## config.mk

```make
export PLATFORM = ihp-sg13g2
export DESIGN_NAME = chess_turn_timer
export DESIGN_NICKNAME = d
export VERILOG_FILES = /design/src/rtl/chess_timer_pkg.sv /design/src/rtl/toggle_tick_detector.sv /design/src/rtl/chess_turn_timer.sv
export SDC_FILE = /design/constraint.sdc
export NUM_CORES = 1
export LEC_CHECK = 0
export BUFFER_PORTS_ARGS = -buffer_cell sg13g2_buf_2
export CAP_MARGIN = 20
export CORE_UTILIZATION = 50
export CTS_BUF_LIST = sg13g2_buf_8
export CTS_CLUSTER_DIAMETER = 150
export DETAILED_ROUTE_END_ITERATION = 8
export PLACE_DENSITY = 0.75
export SETUP_SLACK_MARGIN = 0.05
export SYNTH_ARGS = -nofsm -noshare
export SYNTH_HDL_FRONTEND = slang
export SYNTH_SLANG_ARGS = --single-unit
```

## constraint.sdc

```tcl
create_clock -name clock -period 1.5 [get_ports clock]
set_input_delay 0.3 -clock clock [delete_from_list [all_inputs] [get_ports clock]]
set_output_delay 0.3 -clock clock [all_outputs]
set_load 0.02 [all_outputs]
```

## src/rtl/chess_timer_pkg.sv

```systemverilog
// Shared types and player encodings for the chess turn timer.
package chess_timer_pkg;

    typedef enum logic [1:0] {
        IDLE      = 2'd0,
        RUN_WHITE = 2'd1,
        RUN_BLACK = 2'd2,
        TIMEOUT   = 2'd3
    } timer_state_t;

    localparam logic PLAYER_WHITE = 1'b0;
    localparam logic PLAYER_BLACK = 1'b1;

endpackage

```

## src/rtl/toggle_tick_detector.sv

```systemverilog
// Turns every level change of the divided second clock into a one-cycle tick.
module toggle_tick_detector (
    input  logic clock,
    input  logic reset,
    input  logic second_clock,
    output logic tick
);

    logic sec_q_r;

    // Remember last cycle's second_clock level.
    always_ff @(posedge clock or posedge reset) begin
        if (reset) begin
            sec_q_r <= 1'b0;
        end else begin
            sec_q_r <= second_clock;
        end
    end

    assign tick = second_clock ^ sec_q_r;

endmodule

```

## src/rtl/chess_turn_timer.sv

```systemverilog
// Dual countdown chess clock: per-player seconds counters, turn switching and timeout flags.
// Optional Fischer increment on each move is enabled by defining CHESS_INCREMENT_EN.
module chess_turn_timer
    import chess_timer_pkg::*;
#(
    parameter int TIME_WIDTH        = 12,
    parameter int START_SECONDS     = 600,
    parameter int INCREMENT_SECONDS = 5
) (
    input  logic                  clock,
    input  logic                  reset,
    input  logic                  second_clock,
    input  logic                  start,
    input  logic                  move_done,
    input  logic                  pause,
    output logic [TIME_WIDTH-1:0] white_seconds,
    output logic [TIME_WIDTH-1:0] black_seconds,
    output logic                  active_player,
    output logic                  running,
    output logic                  white_timeout,
    output logic                  black_timeout
);

    localparam logic [TIME_WIDTH-1:0] START_C = TIME_WIDTH'(START_SECONDS);
    localparam logic [TIME_WIDTH-1:0] ZERO_C  = TIME_WIDTH'(0);
    localparam logic [TIME_WIDTH-1:0] ONE_C   = TIME_WIDTH'(1);

`ifdef CHESS_INCREMENT_EN
    function automatic logic [TIME_WIDTH-1:0] add_increment(input logic [TIME_WIDTH-1:0] value);
        logic [TIME_WIDTH:0] sum;
        sum = {1'b0, value} + (TIME_WIDTH+1)'(INCREMENT_SECONDS);
        if (sum[TIME_WIDTH]) begin
            return {TIME_WIDTH{1'b1}};
        end else begin
            return sum[TIME_WIDTH-1:0];
        end
    endfunction
`else
    function automatic logic [TIME_WIDTH-1:0] add_increment(input logic [TIME_WIDTH-1:0] value);
        return value;
    endfunction

    logic unused_inc_s;
    assign unused_inc_s = ^(32'(INCREMENT_SECONDS));
`endif

    timer_state_t          state_r, state_n_s;
    logic [TIME_WIDTH-1:0] white_r, white_n_s;
    logic [TIME_WIDTH-1:0] black_r, black_n_s;
    logic [TIME_WIDTH-1:0] cur_s, left_s, bumped_s;
    logic                  active_r, active_n_s;
    logic                  running_r;
    logic                  wto_r, wto_n_s;
    logic                  bto_r, bto_n_s;
    logic                  tick_s;

    toggle_tick_detector u_tick (
        .clock        (clock),
        .reset        (reset),
        .second_clock (second_clock),
        .tick         (tick_s)
    );

    // Next-state and counter update for the game clock.
    always_comb begin
        state_n_s  = state_r;
        white_n_s  = white_r;
        black_n_s  = black_r;
        active_n_s = active_r;
        wto_n_s    = wto_r;
        bto_n_s    = bto_r;
        cur_s      = (state_r == RUN_BLACK) ? black_r : white_r;
        // The decrement lands before any same-cycle switch; a zero counter is treated as expired.
        if (tick_s && (cur_s != ZERO_C)) begin
            left_s = cur_s - ONE_C;
        end else begin
            left_s = cur_s;
        end
        bumped_s = add_increment(left_s);

        case (state_r)
            IDLE, TIMEOUT: begin
                if (start) begin
                    state_n_s  = RUN_WHITE;
                    white_n_s  = START_C;
                    black_n_s  = START_C;
                    active_n_s = PLAYER_WHITE;
                    wto_n_s    = 1'b0;
                    bto_n_s    = 1'b0;
                end else begin
                    state_n_s = state_r;
                end
            end
            RUN_WHITE, RUN_BLACK: begin
                if (pause) begin
                    state_n_s = state_r;
                end else if (left_s == ZERO_C) begin
                    state_n_s = TIMEOUT;
                    if (state_r == RUN_BLACK) begin
                        black_n_s = ZERO_C;
                        bto_n_s   = 1'b1;
                    end else begin
                        white_n_s = ZERO_C;
                        wto_n_s   = 1'b1;
                    end
                end else if (move_done) begin
                    if (state_r == RUN_BLACK) begin
                        black_n_s  = bumped_s;
                        state_n_s  = RUN_WHITE;
                        active_n_s = PLAYER_WHITE;
                    end else begin
                        white_n_s  = bumped_s;
                        state_n_s  = RUN_BLACK;
                        active_n_s = PLAYER_BLACK;
                    end
                end else begin
                    if (state_r == RUN_BLACK) begin
                        black_n_s = left_s;
                    end else begin
                        white_n_s = left_s;
                    end
                end
            end
            default: begin
                state_n_s = IDLE;
            end
        endcase
    end

    // State and output registers.
    always_ff @(posedge clock or posedge reset) begin
        if (reset) begin
            state_r   <= IDLE;
            white_r   <= START_C;
            black_r   <= START_C;
            active_r  <= PLAYER_WHITE;
            running_r <= 1'b0;
            wto_r     <= 1'b0;
            bto_r     <= 1'b0;
        end else begin
            state_r   <= state_n_s;
            white_r   <= white_n_s;
            black_r   <= black_n_s;
            active_r  <= active_n_s;
            running_r <= (state_n_s == RUN_WHITE) || (state_n_s == RUN_BLACK);
            wto_r     <= wto_n_s;
            bto_r     <= bto_n_s;
        end
    end

    assign white_seconds = white_r;
    assign black_seconds = black_r;
    assign active_player = active_r;
    assign running       = running_r;
    assign white_timeout = wto_r;
    assign black_timeout = bto_r;

endmodule
```

==> out/qor.csv, run 1 <==
stage,metric,value,unit
status,outcome,"complete, but fails checks",
status,failing checks,setup timing,
finish,Nets,363,
finish,ant diodes,0,
finish,"most common cell after layout, fill and taps aside",buf_1,
timing,RSZ-0062 raised after global routing,yes,
timing,post-route minimum period,1.61,ns
routing,DR pass1 iterations,4,
worst_setup_path,critical path startpoint category,flip-flop,
floorplanning,die footprint,14400,um2
worst_setup_path,critical path class,flip-flop to flip-flop,
clock_tree,clk buf depth,2,
synth,synthesized area per cell,14.9,um2
synth,Unique masters post-synth,31,
timing,max-fanout violation count,0,
routing,DRC,0,
synth,post-synthesis cell count,242,
finish,Area Overhead vs Synth,32.3,%
power_and_ir_drop,LEAKAGE,171,nW
timing,count of final hold-check violations,0,
finish,Final Util,0.681,
routing,Avg Vias per Cell,5.99,
floorplanning,die width,120,um
clock_tree,cts hold-fix bufs,0,
grt,All-Layer GR Usage,0.0844,
synth,synthesis-stage register bit count,31,
timing,Achievable Freq,622,MHz
worst_setup_path,critical path data arrival time,1.65,ns
floorplanning,Die H,120,um
place,dpl ws,-0.141,ns
timing,final max-slew violation count,0,
clock_tree,clock insertion delay at the later pin of the skew report,0.17,ns
floorplanning,placeable core area,7030,um2
finish,cell area after layout,4780,um2
power_and_ir_drop,peak supply drop,9.09,mV
timing,actual slew at the worst max-slew pin,0.237,ns
worst_setup_path,Slowest cell on crit path,dfrbpq_1,
grt,vias in the first global route,2153,
floorplanning,Initial Util,0.514,
worst_setup_path,cell mode on critical path,buf_2,
clock_tree,Clock transition at path regs,0.03,ns
grt,grt ovf,0,
floorplanning,# Taps,0,
routing,Vias,2170,
timing,fin worst setup slack,-0.107,ns
routing,Routed Wire Length,8.52,mm
routing,DRT antenna net count,0,
timing,slew margin rel.,0.906,
grt,pin count of the biggest net entering global routing,9,
flow_run,Max-Cap Viols,0,
place,PortBufs,33,
grt,initial antenna violation count,0,
synth,"Seq/Total Area, Yosys",0.420,
timing,period utilisation layout,1.07,
floorplanning,num ports,34,
clock_tree,clock root buffer,buf_8,
worst_setup_path,CP peak stage delay,0.17,ns
grt,first-pass GRT wire length,13.4,mm
floorplanning,row count,22,
place,dpl cell area,4360,um2
finish,ratio of cells with drive above 1 in the final layout,0.224,
clock_tree,total CTS buffers,9,
synth,syn nets,248,
timing,clock skew,0.00654,ns
timing,TNS Setup,-0.781,ns
synth,Synth Warn #,1,
clock_tree,Clock H-tree levels,3,
place,GPL Wtd Cong,0.501,
clock_tree,TritonCTS clock tree,built,
worst_hold_path,Hold Path Class,primary input to flip-flop,
timing,Hold Slack,0.246,ns
finish,Finished Layout Cells,362,
place,Placed Cells,333,
power_and_ir_drop,power per standard cell area,753,nW/um2
clock_tree,Sink Count,31,
place,dpl hpwl,6.56,mm
worst_setup_path,CP Capture Type,flip-flop,
routing,initial DRC count,127,
routing,routed len/inst,23.5,um
finish,most frequent cells in the layout,"buf_1, buf_2, o21ai_1",
synth,Mapped Area,3610,um2
timing,final setup fails,15,
power_and_ir_drop,Pwr Total,3.60,mW
worst_setup_path,"critical path, cell by cell",nand2b_2 -> buf_2 -> or3_1 -> a21oi_1 -> o21ai_1 -> xnor2_1 -> nor4_2 -> buf_2 -> buf_1 -> nand2_2 -> mux2_1,
worst_setup_path,Worst EP required,1.55,ns
worst_setup_path,worst-path fanout max,8,
synthesized netlist by cell type:
| library cell | instances | area [um2] |
|---|---|---|
| a21o_1 | 3 | 38.1 |
| a21oi_1 | 12 | 109 |
| a221oi_1 | 2 | 29.0 |
| a22oi_1 | 7 | 75.9 |
| and2_1 | 5 | 45.4 |
| and3_1 | 1 | 12.7 |
| and4_1 | 1 | 14.5 |
| buf_1 | 5 | 36.3 |
| buf_2 | 2 | 18.1 |
| buf_4 | 1 | 14.5 |
| buf_8 | 1 | 23.6 |
| dfrbpq_1 | 31 | 1520 |
| inv_1 | 15 | 81.6 |
| mux2_1 | 15 | 272 |
| nand2_1 | 31 | 225 |
| nand2b_1 | 6 | 54.4 |
| nand2b_2 | 1 | 14.5 |
| nand3_1 | 6 | 54.4 |
| nand3b_1 | 1 | 12.7 |
| nand4_1 | 2 | 21.8 |
| nor2_1 | 20 | 145 |
| nor2b_1 | 1 | 9.07 |
| nor3_1 | 9 | 81.6 |
| nor4_1 | 4 | 43.5 |
| nor4_2 | 2 | 43.5 |
| o21ai_1 | 37 | 336 |
| or2_1 | 3 | 27.2 |
| or3_1 | 3 | 38.1 |
| or4_1 | 2 | 29.0 |
| xnor2_1 | 8 | 116 |
| xor2_1 | 5 | 72.6 |
flip-flops by register name (all words and copies together) (netlist names):
register / cells
white_timeout: 1
state_r: 2
black_seconds: 12
running: 1
u_tick.sec_q_r: 1
active_player: 1
white_seconds: 12
black_timeout: 1
cell type report:
type,instances,area (um2)
Fill cell,347,2240
Multi-Input combinational cell,187,1990
Sequential cell,31,1530
Timing Repair Buffer,113,931
Clock buffer,9,212
Inverter,15,81.6
Clock inverter,7,38.1
path summary, 6_finish.rpt:
check / slack [ns] / cells after the start / start / endpoint
max: -0.11 / 11 / state_r[0] / running
min: 0.25 / 1 / second_clock / u_tick.sec_q_r
max reg2reg: -0.11 / 11 / state_r[0] / running
min reg2reg: 0.29 / 2 / black_timeout / black_timeout
max in group asynchronous: 0.69 / 4 / reset / u_tick.sec_q_r
min in group asynchronous: 0.50 / 2 / reset / white_seconds[0]
where the power goes:
part	switching, mW	internal, mW
clock network	0.252	0.453
registers	0.0523	1.36
logic	0.894	0.593
total	1.20	2.40
critical path, delay by kind of cell, from the launching register on:
kind                   cells  cell delay [ns]
AO/OA/AOI/OAI              2             0.20
XOR/XNOR                   1             0.14
buffers and inverters      3             0.38
flip-flops                 1             0.17
multiplexers               1             0.12
AND/OR/NAND/NOR            4             0.46
layer usage:
metal,track usage,vias to the layer above,wire [um]
Metal2,0.221,983,4490
Metal4,0,0,373
Metal1,-,1110,-
Metal5,0,-,0
Metal3,0.128,77,3650
logic make-up after synthesis:
logic type             count (synthesis)  synth area share
XOR/XNOR                              13            0.0522
buffers and inverters                 24            0.0482
flip-flops                            31             0.420
multiplexers                          15            0.0753
AO/OA/AOI/OAI                         61             0.163
AND/OR/NAND/NOR                       98             0.241
timing repair:
item | CTS | global route
setup buffers | 10 | 4
pin swaps | 4 | 12
setup endpoints to repair | 17 | 25
gates resized for setup | 6 | 11
(Power assumes the default switching activity.)
==> run 2, diff against run 1 <==
ABC_CLOCK_PERIOD_IN_PS = 1500   (was default)
CORE_UTILIZATION = 35   (was 50)
PLACE_DENSITY = default   (was 0.75)
==> run 2 against run 1 <==
Compared with the run above:
- the run still ends with setup timing unresolved
- global-route usage decreased by 1.7 points
- clock power increased by 0.6%
- cell area up 1.2%
- worst hold slack worse by 0.0026 ns
- critical path type unchanged
==> out/qor.csv, run 2 (synthesis gave the netlist of run 1 again) <==
stage,metric,value,unit
worst_setup_path,worst-path fanout max,5,
grt,vias in the first global route,2157,
grt,pin count of the biggest net entering global routing,9,
grt,grt ovf,0,
routing,Avg Vias per Cell,5.93,
worst_setup_path,Worst setup endpoint,state_r[0],
floorplanning,# Taps,0,
finish,Final Util,0.486,
clock_tree,Clock transition at path regs,0.03,ns
worst_setup_path,CP Capture Type,flip-flop,
power_and_ir_drop,power per standard cell area,744,nW/um2
timing,slew margin rel.,0.884,
place,dpl ws,-0.120,ns
finish,"most common cell after layout, fill and taps aside",buf_1,
timing,RSZ-0062 raised after global routing,yes,
timing,Achievable Freq,607,MHz
clock_tree,Sink Count,31,
timing,clock skew,0.00407,ns
floorplanning,Die H,137,um
worst_setup_path,RR Startpoint,state_r[0],
clock_tree,TritonCTS clock tree,built,
timing,count of final hold-check violations,0,
worst_setup_path,FF-to-FF setup slack,-0.15,ns
power_and_ir_drop,peak supply drop,10.1,mV
clock_tree,clock root buffer,buf_8,
clock_tree,cts hold-fix bufs,0,
clock_tree,Clock H-tree levels,3,
place,GPL Wtd Cong,0.471,
routing,DRC,0,
worst_hold_path,Hold Path Class,primary input to flip-flop,
worst_setup_path,critical path startpoint category,flip-flop,
routing,Routed Wire Length,8.81,mm
place,dpl hpwl,6.90,mm
timing,post-route minimum period,1.65,ns
routing,routed len/inst,24.4,um
routing,DR pass1 iterations,4,
finish,Area Overhead vs Synth,33.9,%
status,outcome,"complete, but fails checks",
worst_setup_path,RR Endpoint,state_r[0],
timing,fin worst setup slack,-0.149,ns
timing,TNS Setup,-1.31,ns
floorplanning,Initial Util,0.363,
timing,actual slew at the worst max-slew pin,0.292,ns
floorplanning,die footprint,18700,um2
status,failing checks,setup timing,
timing,final max-slew violation count,0,
routing,DRT antenna net count,0,
clock_tree,clk buf depth,2,
grt,first-pass GRT wire length,13.9,mm
timing,max-fanout violation count,0,
clock_tree,total CTS buffers,9,
timing,period utilisation layout,1.10,
place,PortBufs,33,
floorplanning,row count,26,
routing,Vias,2141,
floorplanning,num ports,34,
worst_setup_path,critical path class,flip-flop to flip-flop,
grt,All-Layer GR Usage,0.0677,
finish,Nets,362,
worst_setup_path,Worst EP required,1.53,ns
routing,initial DRC count,121,
clock_tree,clock insertion delay at the later pin of the skew report,0.17,ns
floorplanning,placeable core area,9950,um2
timing,final setup fails,14,
power_and_ir_drop,LEAKAGE,345,nW
finish,ant diodes,0,
worst_setup_path,crit path from,state_r[0],
grt,initial antenna violation count,0,
floorplanning,die width,137,um
finish,most frequent cells in the layout,"buf_1, buf_2, o21ai_1",
flow_run,Max-Cap Viols,0,
worst_setup_path,critical path data arrival time,1.68,ns
finish,ratio of cells with drive above 1 in the final layout,0.227,
worst_setup_path,FF-to-FF path depth,11,
## run 2: changes by cell type in the layout (fill, tap and decap cells not counted), sizes merged
cell / change
buf: -1
## run 2: power breakdown
part           switching (mW)  internal (mW)
logic                   0.884          0.600
registers              0.0546           1.36
clock network           0.256          0.453
total                    1.19           2.41
## run 2: per-layer routing
layer   global-route usage  up-vias  routed length [um]
Metal1                   -     1104                   -
Metal2               0.173     1002                4820
Metal3               0.106       35                3850
Metal4                   0        0                 138
Metal5                   0        -                   0
## run 2: worst min-delay path by stage
stage,start,cells past startpoint,to,slack [ns]
after floorplan,white_seconds[4],2,white_seconds[4],0.28
after global placement,black_timeout,2,black_timeout,0.29
after detailed placement,black_timeout,2,black_timeout,0.28
after CTS,second_clock,1,u_tick.sec_q_r,0.24
after global routing,second_clock,1,u_tick.sec_q_r,0.23
final,second_clock,1,u_tick.sec_q_r,0.24
## run 2: per-stage QoR
stage | power (mW) | cells | instance area (um2) | hold slack, ns
floorplan | 2.30 | 242 | 3640 | 0.281
global placement | 2.81 | 334 | 4390 | 0.287
detailed placement | 2.84 | 334 | 4390 | 0.285
CTS | 3.59 | 358 | 4770 | 0.240
global route | 3.82 | 361 | 4840 | 0.230
finish | 3.60 | 361 | 4840 | 0.243
## run 2: timing repair
action	in CTS	in global routing
setup endpoints to repair	18	23
pin swaps	8	4
gates resized for setup	12	9
setup buffers	8	4
## run 2: worst max-delay path, cell delays in order (launching register included)
cell and delay (ns):
dfrbpq_2 0.18, nand2b_2 0.14, buf_8 0.10, buf_1 0.10
buf_1 0.08, mux2_1 0.15, a21oi_1 0.09, nand3_1 0.11
nor4_2 0.20, buf_8 0.13, o21ai_1 0.08, a221oi_1 0.14
## run 2: area by class of cell
cell class	count	area (um2)
inverter	15	81.6
fill	610	5110
timing repair buffer	112	987
multi-input combinational	187	1990
sequential	31	1530
clock buffer	9	212
clock inverter	7	38.1
==> run 3, diff against run 2 <==
ABC_CLOCK_PERIOD_IN_PS = 1700   (was 1500)
clock period = 1.7 ns   (was 1.5 ns; I/O delays follow)
==> run 3 against run 2 <==
Compared with the run above:
- the flow still finishes with violations (setup timing)
- setup slack improved by 0.099 ns
- clock power fell by 17%
- wire length fell by 4.0%
- global-route usage is 0.43 points lower
- worst hold slack improved by 0.040 ns
- critical endpoint is now state_r[1]
- largest power group is now sequential cells
==> out/qor.csv, run 3 (synthesis gave the netlist of run 1 again) <==
stage,metric,value,unit
status,failing checks,setup timing,
grt,first-pass GRT wire length,12.7,mm
worst_setup_path,"critical path, cell by cell",or2_1 -> nor4_2 -> a22oi_1 -> buf_1 -> nand3b_1 -> xnor2_1 -> nor4_2 -> buf_2 -> o21ai_1 -> a221oi_1,
clock_tree,Sink Count,31,
floorplanning,row count,26,
grt,initial antenna violation count,0,
clock_tree,TritonCTS clock tree,built,
finish,Nets,335,
worst_setup_path,crit path from,black_seconds[2],
place,Placed Cells,301,
timing,fin worst setup slack,-0.0501,ns
timing,slew margin rel.,0.826,
power_and_ir_drop,power per standard cell area,680,nW/um2
clock_tree,Clock H-tree levels,3,
finish,Finished Layout Cells,328,
power_and_ir_drop,peak supply drop,5.06,mV
finish,Final Util,0.451,
routing,Metal2 wire length,4.24,mm
timing,Hold Slack,0.283,ns
worst_setup_path,CP peak stage delay,0.19,ns
worst_setup_path,RR Startpoint,black_seconds[2],
floorplanning,die footprint,18700,um2
finish,most frequent cells in the layout,"buf_2, buf_1, o21ai_1",
clock_tree,clock insertion delay at the later pin of the skew report,0.17,ns
worst_setup_path,critical path class,flip-flop to flip-flop,
floorplanning,placeable core area,9950,um2
timing,Achievable Freq,571,MHz
power_and_ir_drop,LEAKAGE,360,nW
grt,pin count of the biggest net entering global routing,9,
routing,initial DRC count,100,
routing,Routed Wire Length,8.46,mm
clock_tree,clock root buffer,buf_8,
timing,RSZ-0062 raised after global routing,yes,
worst_setup_path,CP Capture Type,flip-flop,
worst_setup_path,critical path startpoint category,flip-flop,
timing,period utilisation layout,1.03,
worst_setup_path,worst-path fanout max,6,
floorplanning,Initial Util,0.363,
timing,count of final hold-check violations,0,
worst_hold_path,Min-Delay Startpoint,second_clock,
place,dpl hpwl,6.47,mm
worst_setup_path,FF-to-FF setup slack,-0.05,ns
worst_setup_path,critical path data arrival time,1.77,ns
routing,routed len/inst,25.8,um
flow_run,Max-Cap Viols,0,
timing,actual slew at the worst max-slew pin,0.437,ns
routing,top sig layer,Metal5,
status,outcome,"complete, but fails checks",
timing,max-fanout violation count,0,
finish,ratio of cells with drive above 1 in the final layout,0.195,
routing,Metal4 wire length,322,um
place,PortBufs,33,
place,dpl ws,-0.00224,ns
worst_setup_path,Worst EP required,1.72,ns
clock_tree,clk buf depth,2,
worst_setup_path,Slowest cell on crit path,dfrbpq_2,
worst_setup_path,cell mode on critical path,nor4_2,
finish,ant diodes,0,
worst_hold_path,hold path cells,1,
routing,DR pass1 iterations,4,
worst_hold_path,Hold Path Class,primary input to flip-flop,
clock_tree,cts hold-fix bufs,0,
floorplanning,Die H,137,um
worst_hold_path,worst hold path endpoint,u_tick.sec_q_r,
routing,DRC,0,
floorplanning,# Taps,0,
routing,Vias,2035,
timing,final max-slew violation count,0,
floorplanning,num ports,34,
place,GPL Wtd Cong,0.477,
power_and_ir_drop,Pwr Total,3.05,mW
finish,Area Overhead vs Synth,24.3,%
routing,DRT antenna net count,0,
timing,final setup fails,5,
clock_tree,Clock transition at path regs,0.02,ns
finish,number of fill cells,632,
clock_tree,total CTS buffers,9,
finish,"most common cell after layout, fill and taps aside",buf_2,
floorplanning,die width,137,um
worst_setup_path,RR Endpoint,state_r[1],
timing,post-route minimum period,1.75,ns
worst_setup_path,FF-to-FF path depth,10,
routing,Avg Vias per Cell,6.20,
grt,All-Layer GR Usage,0.0634,
routing,Metal3 wire length,3.89,mm
timing,clock skew,0.00147,ns
grt,vias in the first global route,1962,
grt,grt ovf,0,
[run 3: changes by cell type in the layout (fill, tap and decap cells not counted), moves of 3 or more]
cell / delta
buf_1: -21
inv_1: -6
nor2_1: +5
nor2_2: -5
buf_8: -4
dfrbpq_1: +3
dfrbpq_2: -3
nor3_1: +3
nor3_2: -3
[run 3: worst max-delay path, delay by kind of cell (launching register included)]
| family | cells | cell delay (ns) |
|---|---|---|
| buffers and inverters | 2 | 0.23 |
| xor gates and xnor gates | 1 | 0.15 |
| and+or+nand+nor | 4 | 0.60 |
| DFF | 1 | 0.19 |
| AOI/OAI and AO/OA | 3 | 0.43 |
[run 3: metrics by stage]
step	setup TNS, ns	instance area (um2)
6_report	-0.130	4490
5_1_grt	-0.553	4490
4_1_cts	0	4350
3_5_place_dp	-0.00224	4080
3_3_place_gp	0	4080
2_1_floorplan	0	3610
[run 3: power by group]
| part | internal, mW | switching [mW] |
|---|---|---|
| Clock | 0.388 | 0.201 |
| Combinational | 0.479 | 0.745 |
| Sequential | 1.19 | 0.0490 |
[run 3: area by class of cell]
| cell class | instances | area, um2 | share of cell area |
|---|---|---|---|
| timing repair buffer | 85 | 717 | 0.160 |
| sequential | 31 | 1520 | 0.339 |
| inverter | 15 | 81.6 | 0.0182 |
| multi-input combinational | 187 | 1950 | 0.435 |
| clock buffer | 9 | 212 | 0.0473 |
| clock inverter | 1 | 5.44 | 0.00121 |
[run 3: repair_timing]
action	CTS	global route
endpoints found under the setup margin	6	12
gates cloned	0	0
pin swaps	3	15
setup buffers	6	12
endpoints found under the hold margin	0	0
gates resized for setup	2	15
[run 3: worst max path at each step]
stage,endpoint,slack (ns)
final,state_r[1],-0.05
after global routing,state_r[1],-0.12
after CTS,state_r[0],0.05
after detailed placement,state_r[1],-0.002
after global placement,state_r[0],0.05
after floorplan,state_r[0],0.10
[run 3: metal layers]
layer,GRT usage,vias to the layer above
Metal1,-,1047
Metal5,0,-
Metal3,0.103,67
Metal4,0.000507,2
Metal2,0.156,919
